===== src/rtl/lut_layer_sequencer_pkg.sv =====
// Shared types and helpers for the time-multiplexed LUT layer sequencer.
package lut_seq_pkg;

   localparam int unsigned FAN_IN    = 6;
   localparam int unsigned TT_W      = 64;
   // Widest fan-in index the layer can need (IN_W up to 1024).
   localparam int unsigned IDX_MAX_W = 10;

   typedef enum logic [1:0] {
      IDLE,
      EVAL,
      DONE
   } state_e;

   typedef logic [IDX_MAX_W-1:0] idx_t;
   typedef idx_t [FAN_IN-1:0]    fanin_t;

   // Unpack six fan-in indices of idx_w bits each; index k sits at [k*idx_w +: idx_w].
   // Bits of the word above FAN_IN*idx_w are never read.
   function automatic fanin_t unpack_conn(input logic [TT_W-1:0] word,
                                          input int unsigned     idx_w);
      fanin_t res;
      res = '0;
      for (int unsigned k = 0; k < FAN_IN; k++) begin
         for (int unsigned b = 0; b < IDX_MAX_W; b++) begin
            if (b < idx_w) begin
               res[k][b] = word[k*idx_w + b];
            end
         end
      end
      return res;
   endfunction

endpackage


===== src/rtl/lut_layer_sequencer_if.sv =====
// Configuration, input-stream and output-stream bundle of the LUT layer sequencer.
interface lut_layer_sequencer_if #(
   parameter int unsigned IN_W  = 64,
   parameter int unsigned NUM_N = 16,
   parameter int unsigned N_W   = $clog2(NUM_N)
);
   logic             cfg_we;
   logic             cfg_sel;
   logic [N_W-1:0]   cfg_addr;
   logic [63:0]      cfg_data;
   logic             cfg_err;
   logic             in_valid;
   logic             in_ready;
   logic [IN_W-1:0]  in_data;
   logic             out_valid;
   logic             out_ready;
   logic [NUM_N-1:0] out_data;
   logic             busy;

   // Producer / configuration side.
   modport master (
      output cfg_we, cfg_sel, cfg_addr, cfg_data, in_valid, in_data, out_ready,
      input  cfg_err, in_ready, out_valid, out_data, busy
   );

   // Sequencer side.
   modport slave (
      input  cfg_we, cfg_sel, cfg_addr, cfg_data, in_valid, in_data, out_ready,
      output cfg_err, in_ready, out_valid, out_data, busy
   );
endinterface


===== src/rtl/lut_layer_sequencer_lut6.sv =====
// Runtime-loadable 6-input truth-table evaluator (one neuron's ROM, made writable).
module lut6_eval (
   input  logic [63:0] tt_i,
   input  logic [5:0]  addr_i,
   output logic        y_o
);
   assign y_o = tt_i[addr_i];
endmodule


===== src/rtl/lut_layer_sequencer.sv =====
// Evaluates all neurons of a LogicNets layer with a single shared LUT6, one neuron per cycle.
module lut_layer_sequencer
   import lut_seq_pkg::*;
#(
   parameter int unsigned IN_W  = 64,
   parameter int unsigned NUM_N = 16,
   parameter int unsigned IDX_W = $clog2(IN_W),
   parameter int unsigned N_W   = $clog2(NUM_N)
) (
   input logic                  clk,
   input logic                  rst,
   lut_layer_sequencer_if.slave bus
);

   state_e              state_q, state_d;
   logic [N_W-1:0]      n_q;
   logic [IN_W-1:0]     in_q;
   logic [TT_W-1:0]     tt_q   [NUM_N];
   logic [TT_W-1:0]     conn_q [NUM_N];
   logic [NUM_N-1:0]    out_q;
   logic                out_valid_q;
   logic                cfg_err_q;

   logic                accept;
   logic                last_n;
   logic                addr_ok;
   logic                cfg_ok;
   logic                lut_y;
   logic [FAN_IN-1:0]   lut_addr;
   logic [IDX_W-1:0]    idx_k;
   fanin_t              fan;

   assign accept  = (state_q == IDLE) && bus.in_valid;
   assign last_n  = (32'(n_q) == NUM_N - 1);
   assign addr_ok = (32'(bus.cfg_addr) < NUM_N);
   // A write coincident with an accept still lands: the store is read from the next cycle on.
   assign cfg_ok  = bus.cfg_we && (state_q == IDLE) && addr_ok;

   // Gather the six fan-in bits of the current neuron into the LUT address.
   always_comb begin
      lut_addr = '0;
      idx_k    = '0;
      fan      = unpack_conn(conn_q[n_q], IDX_W);
      for (int unsigned k = 0; k < FAN_IN; k++) begin
         idx_k       = IDX_W'(fan[k]);
         lut_addr[k] = in_q[idx_k];
      end
   end

   lut6_eval u_lut (
      .tt_i   (tt_q[n_q]),
      .addr_i (lut_addr),
      .y_o    (lut_y)
   );

   // FSM state register.
   always_ff @(posedge clk or posedge rst) begin
      if (rst) begin
         state_q <= IDLE;
      end else begin
         state_q <= state_d;
      end
   end

   // FSM next-state logic.
   always_comb begin
      state_d = state_q;
      case (state_q)
         IDLE:    if (bus.in_valid) state_d = EVAL;
         EVAL:    if (last_n)       state_d = DONE;
         DONE:    if (bus.out_ready) state_d = IDLE;
         default: state_d = IDLE;
      endcase
   end

   // FSM outputs; both depend on registered state only.
   always_comb begin
      bus.in_ready = (state_q == IDLE);
      bus.busy     = (state_q != IDLE);
   end

   assign bus.out_valid = out_valid_q;
   assign bus.out_data  = out_q;
   assign bus.cfg_err   = cfg_err_q;

   // Input capture, neuron counter, result vector and output-valid flag.
   always_ff @(posedge clk or posedge rst) begin
      if (rst) begin
         n_q         <= '0;
         in_q        <= '0;
         out_q       <= '0;
         out_valid_q <= 1'b0;
      end else begin
         if (accept) begin
            in_q <= bus.in_data;
            n_q  <= '0;
         end else if (state_q == EVAL) begin
            out_q[n_q] <= lut_y;
            n_q        <= n_q + 1'b1;
         end
         if ((state_q == EVAL) && last_n) begin
            out_valid_q <= 1'b1;
         end else if ((state_q == DONE) && bus.out_ready) begin
            out_valid_q <= 1'b0;
         end
      end
   end

   // Truth-table and connectivity stores plus the rejected-write pulse.
   always_ff @(posedge clk or posedge rst) begin
      if (rst) begin
         for (int unsigned i = 0; i < NUM_N; i++) begin
            tt_q[i]   <= '0;
            conn_q[i] <= '0;
         end
         cfg_err_q <= 1'b0;
      end else begin
         cfg_err_q <= bus.cfg_we && !cfg_ok;
         if (cfg_ok) begin
            if (bus.cfg_sel) begin
               conn_q[bus.cfg_addr] <= bus.cfg_data;
            end else begin
               tt_q[bus.cfg_addr] <= bus.cfg_data;
            end
         end
      end
   end

endmodule


===== src/flat_wrapper.sv =====
// flat-port wrapper written by rule: the top's interface ports become plain ports
module lut_layer_sequencer_flat import lut_seq_pkg::*;
#(
   parameter int unsigned IN_W  = 64,
   parameter int unsigned NUM_N = 16,
   parameter int unsigned IDX_W = $clog2(IN_W),
   parameter int unsigned N_W   = $clog2(NUM_N)
)
  (clk, rst, bus_cfg_we, bus_cfg_sel, bus_cfg_addr, bus_cfg_data, bus_in_valid, bus_in_data, bus_out_ready, bus_cfg_err, bus_in_ready, bus_out_valid, bus_out_data, bus_busy);
  lut_layer_sequencer_if #(.IN_W(IN_W), .NUM_N(NUM_N), .N_W(N_W)) bus_i ();
  input logic clk;
  input logic rst;
  input wire logic [$bits(bus_i.cfg_we)-1:0] bus_cfg_we;
  input wire logic [$bits(bus_i.cfg_sel)-1:0] bus_cfg_sel;
  input wire logic [$bits(bus_i.cfg_addr)-1:0] bus_cfg_addr;
  input wire logic [$bits(bus_i.cfg_data)-1:0] bus_cfg_data;
  input wire logic [$bits(bus_i.in_valid)-1:0] bus_in_valid;
  input wire logic [$bits(bus_i.in_data)-1:0] bus_in_data;
  input wire logic [$bits(bus_i.out_ready)-1:0] bus_out_ready;
  output wire logic [$bits(bus_i.cfg_err)-1:0] bus_cfg_err;
  output wire logic [$bits(bus_i.in_ready)-1:0] bus_in_ready;
  output wire logic [$bits(bus_i.out_valid)-1:0] bus_out_valid;
  output wire logic [$bits(bus_i.out_data)-1:0] bus_out_data;
  output wire logic [$bits(bus_i.busy)-1:0] bus_busy;
  assign bus_i.cfg_we = bus_cfg_we;
  assign bus_i.cfg_sel = bus_cfg_sel;
  assign bus_i.cfg_addr = bus_cfg_addr;
  assign bus_i.cfg_data = bus_cfg_data;
  assign bus_i.in_valid = bus_in_valid;
  assign bus_i.in_data = bus_in_data;
  assign bus_i.out_ready = bus_out_ready;
  assign bus_cfg_err = bus_i.cfg_err;
  assign bus_in_ready = bus_i.in_ready;
  assign bus_out_valid = bus_i.out_valid;
  assign bus_out_data = bus_i.out_data;
  assign bus_busy = bus_i.busy;
  lut_layer_sequencer #(.IN_W(IN_W), .NUM_N(NUM_N), .IDX_W(IDX_W), .N_W(N_W)) u_core (.clk(clk), .rst(rst), .bus(bus_i));
endmodule

===== config.mk =====
export PLATFORM = asap7
export DESIGN_NAME = lut_layer_sequencer_flat
export DESIGN_NICKNAME = d
export VERILOG_FILES = /design/src/rtl/lut_layer_sequencer_pkg.sv /design/src/rtl/lut_layer_sequencer_if.sv /design/src/rtl/lut_layer_sequencer_lut6.sv /design/src/rtl/lut_layer_sequencer.sv /design/src/flat_wrapper.sv
export SDC_FILE = /design/constraint.sdc
export NUM_CORES = 2
export LEC_CHECK = 0
export BUFFER_PORTS_ARGS = -buffer_cell BUFx4_ASAP7_75t_R
export CORE_MARGIN = 1
export CORE_UTILIZATION = 60
export CORNER = TC
export CTS_CLUSTER_DIAMETER = 25
export DETAILED_ROUTE_END_ITERATION = 8
export PLACE_DENSITY = 0.81
export SKIP_LAST_GASP = 1
export SLEW_MARGIN = 20
export SYNTH_ARGS = -nofsm -noshare
export SYNTH_HDL_FRONTEND = slang
export SYNTH_SLANG_ARGS = --single-unit

===== constraint.sdc =====
# times in ps, capacitances in fF
create_clock -name clk -period 7910 [get_ports clk]
set_input_delay 395.5 -clock clk [delete_from_list [all_inputs] [get_ports clk]]
set_output_delay 395.5 -clock clk [all_outputs]
set_load 2 [all_outputs]

==> reports/results.txt <==
IO buf count: 157
gpl congestion: 0.663
largest family of logic cells by synthesized area: compound AO/OA/AOI/OAI gates
initial core utilization: 0.603
Synth Flop Type: DFFASRHQNx1
RR Endpoint: u_core.bus.out_data[13]
crit share post-route: 0.157
CTS tree: built
CP arrival: 1336 ps
Worst slew margin: -0.863
Worst setup EP type: flip-flop
post-CTS setup buffer count: 0
post-cts gate resize count: 0
largest net degree at the start of global routing: 165
chip height: 50.0 um
Hold Path Depth: 1
ys async rst share: 1.00
CTS clock-pin slew for the worst setup and hold paths: 19 ps
# setup viols final: 0
Worst VDD drop: 725 uV
final hold viol count: 0
WL/cell: 2.97 um
Yosys warnings: 1
H-tree levels: 3
Initial DRC Count: 3336
core area: 2290 um^2
status: finished, violations left
FF-to-FF Start: u_core.n_q[1]
Final min period: 1242 ps
syn_area_per_cell: 0.139 um^2
share of cells above drive strength 1: 0.291
area delta synth->final: 7.53%
CTS max path bufs: 3
Crit Path Class: reg -> reg
HP Start: u_core.bus.out_valid
Post-Layout Cell Count: 11651
Hold EP: u_core.bus.out_valid
synthesized cell area: 1380 um^2
worst skew pair latency: 107 ps
Post-DP HPWL: 20.3 mm
cts hold-fix bufs: 0
Fin Setup TNS: 0 ps
Setup Skew: 13.1 ps
# diodes: 0
Die ar.: 2500 um^2
violated checks: max-slew violations
row count: 177
MaxCap Viol Count: 0
post-layout power: 1.27 mW
Least-Margin Pin Slew: 596 ps
Reg2Reg Depth: 18
antenna-violating nets left: 0
vias in the first global route: 87186
Die W: 50.0 um
worst-path maximum fanout: 89
nets: 11275
Worst Hold Class: reg -> reg
RSZ-0062 raised after global routing: false
CTS buffer count: 91
Max Fclk: 0.805 GHz
Pre-antenna DRT Iters: 5
CTS Sinks: 1688
final wirelength: 34.7 mm
compound-cell area share of the yosys netlist: 0.245
PwrDens: 853 nW/um^2
Vias: 100490
Startpoint Class: flip-flop
Tot GR Track Use: 0.162
setup slack, reg-to-reg: 6668 ps
vias per cell: 8.63
post-synthesis adder-cell area fraction: 0
total grt overflow: 0
Netlist cell types: 48
Top-Level Pins: 158
global-route wire length before repair: 51.6 mm
# DRC: 0
synthesized instance count: 9977
post-synthesis simple-gate area fraction: 0.214
XOR/XNOR share of the synthesized area: 0
Seq/Total Area, Yosys: 0.462
LEAKAGE: 1160 nW
placed cells: 11471
Final Hold Slack: 57.6 ps
Max Slew Vio Count: 85
Root Driver: BUFx16f
CP required: 8004 ps
Yosys reg bits: 1688
==> synth_stat cells, drive strengths merged, types with 10 or more instances <==
master,count,share of area
OR5,12,0.0010
AOI21,39,0.0033
AOI211,25,0.0032
INV,890,0.028
OR2,99,0.0063
OR4,57,0.0042
OR3,458,0.029
AO21,335,0.021
BUF,937,0.051
AO221,22,0.0023
AOI22,11,0.0012
AND2,53,0.0034
AO211,25,0.0042
NOR3,20,0.0024
AND4,22,0.0016
NOR2,168,0.011
NAND2,2156,0.14
AND3,225,0.014
OAI21,71,0.0060
OAI22,10,0.0011
OA33,14,0.0015
DFFASRHQN,1688,0.46
AO32,13,0.0011
OA211,872,0.073
OA21,1690,0.12
AND5,41,0.0035
==> how the worst max path moves through the flow <==
stage	startpoint	to	slack (ps)	depth (start not counted)
2_1_floorplan	rst	u_core.bus.cfg_err	2759	1
3_3_place_gp	u_core.n_q[1]	u_core.bus.out_data[5]	6758	18
3_5_place_dp	u_core.n_q[1]	u_core.bus.out_data[13]	6734	18
4_1_cts	u_core.n_q[1]	u_core.bus.out_data[13]	6731	18
5_1_grt	u_core.n_q[1]	u_core.bus.out_data[13]	6665	18
6_report	u_core.n_q[1]	u_core.bus.out_data[13]	6668	18
==> layout make-up <==
type	instances	area [um^2]
Tap cell	443	12.9
Tie cell	1688	73.8
Fill cell	11247	806
Timing Repair Buffer	317	38.5
Multi-Input combinational cell	6461	635
Inverter	890	39.1
Sequential cell	1688	640
Clock buffer	133	46.0
Clock inverter	31	3.69
==> critical path, stage by stage (launching register included) <==
cell and delay, ps:
DFFASRHQNx1 109, BUFx3 81, BUFx3 85, BUFx6f 79, OA211x2 54, AO21x1 76
AO22x1 141, NOR2x2 70, OA211x2 53, OA33x2 43, AO21x2 31, NAND3x2 26
NOR2x2 25, OA211x2 43, OR5x1 46, OA211x2 39, AOI22x1 29, BUFx3 45
AOI21x1 22
==> kinds of logic (layout without fill, tap and decap cells) <==
group / Yosys count / count (layout)
compound gates: 3141 / 3141
buf+inv: 1827 / 1371
flops: 1688 / 1688
other cells: 1 / 1688
simple gates: 3320 / 3320
==> placed cells by master, fill, tap and decap left out, types with 16 or more instances in the layout <==
| cell | instances |
|---|---|
| AOI21x1 | 39 |
| BUFx6f | 38 |
| OR4x1 | 57 |
| BUFx3 | 95 |
| AOI211x1 | 25 |
| BUFx24 | 94 |
| AO221x1 | 22 |
| NAND2x1 | 2155 |
| BUFx8 | 16 |
| AND5x1 | 41 |
| NOR3x1 | 19 |
| AO211x2 | 25 |
| AND2x2 | 51 |
| INVx1 | 885 |
| OA21x2 | 1690 |
| AO21x1 | 333 |
| OR2x2 | 98 |
| AND3x1 | 222 |
| NOR2x1 | 166 |
| BUFx10 | 28 |
| TIEHIx1 | 1688 |
| OAI21x1 | 71 |
| OA211x2 | 872 |
| DFFASRHQNx1 | 1688 |
| AND4x1 | 22 |
| BUFx4 | 157 |
| OR3x1 | 454 |
==> sequential cells by signal, indices dropped and copies added, names as in the netlist <==
| register | cells |
|---|---|
| u_core.state_q | 2 |
| u_core.tt_q | 1024 |
| u_core.bus.out_valid | 1 |
| u_core.in_q | 64 |
| u_core.bus.out_data | 16 |
| u_core.conn_q | 576 |
| u_core.bus.cfg_err | 1 |
| u_core.n_q | 4 |
==> where the power goes <==
| group | switching [mW] | internal (mW) | leakage (nW) |
|---|---|---|---|
| clock network | 0.0918 | 0.132 | 77.5 |
| registers | 0.0472 | 0.319 | 331 |
| logic | 0.353 | 0.326 | 752 |
==> metrics by stage <==
stage,util,setup WS [ps],area (um^2)
finish,0.649,6668,1490
global route,0.649,6665,1490
CTS,0.646,6731,1480
detailed placement,0.625,6734,1430
global placement,0.624,6758,1430
floorplan,-,2759,1460
==> metal layers <==
layer	vias up	wire length (um)	global-route usage
M2	55661	10300	0.394
M6	5	40	0
M4	703	6010	0.0382
M1	34056	-	-
M7	-	9	0.000242
M5	37	940	0.0275
M3	10028	17300	0.337
Note: power is estimated with default switching activity, not from simulation.
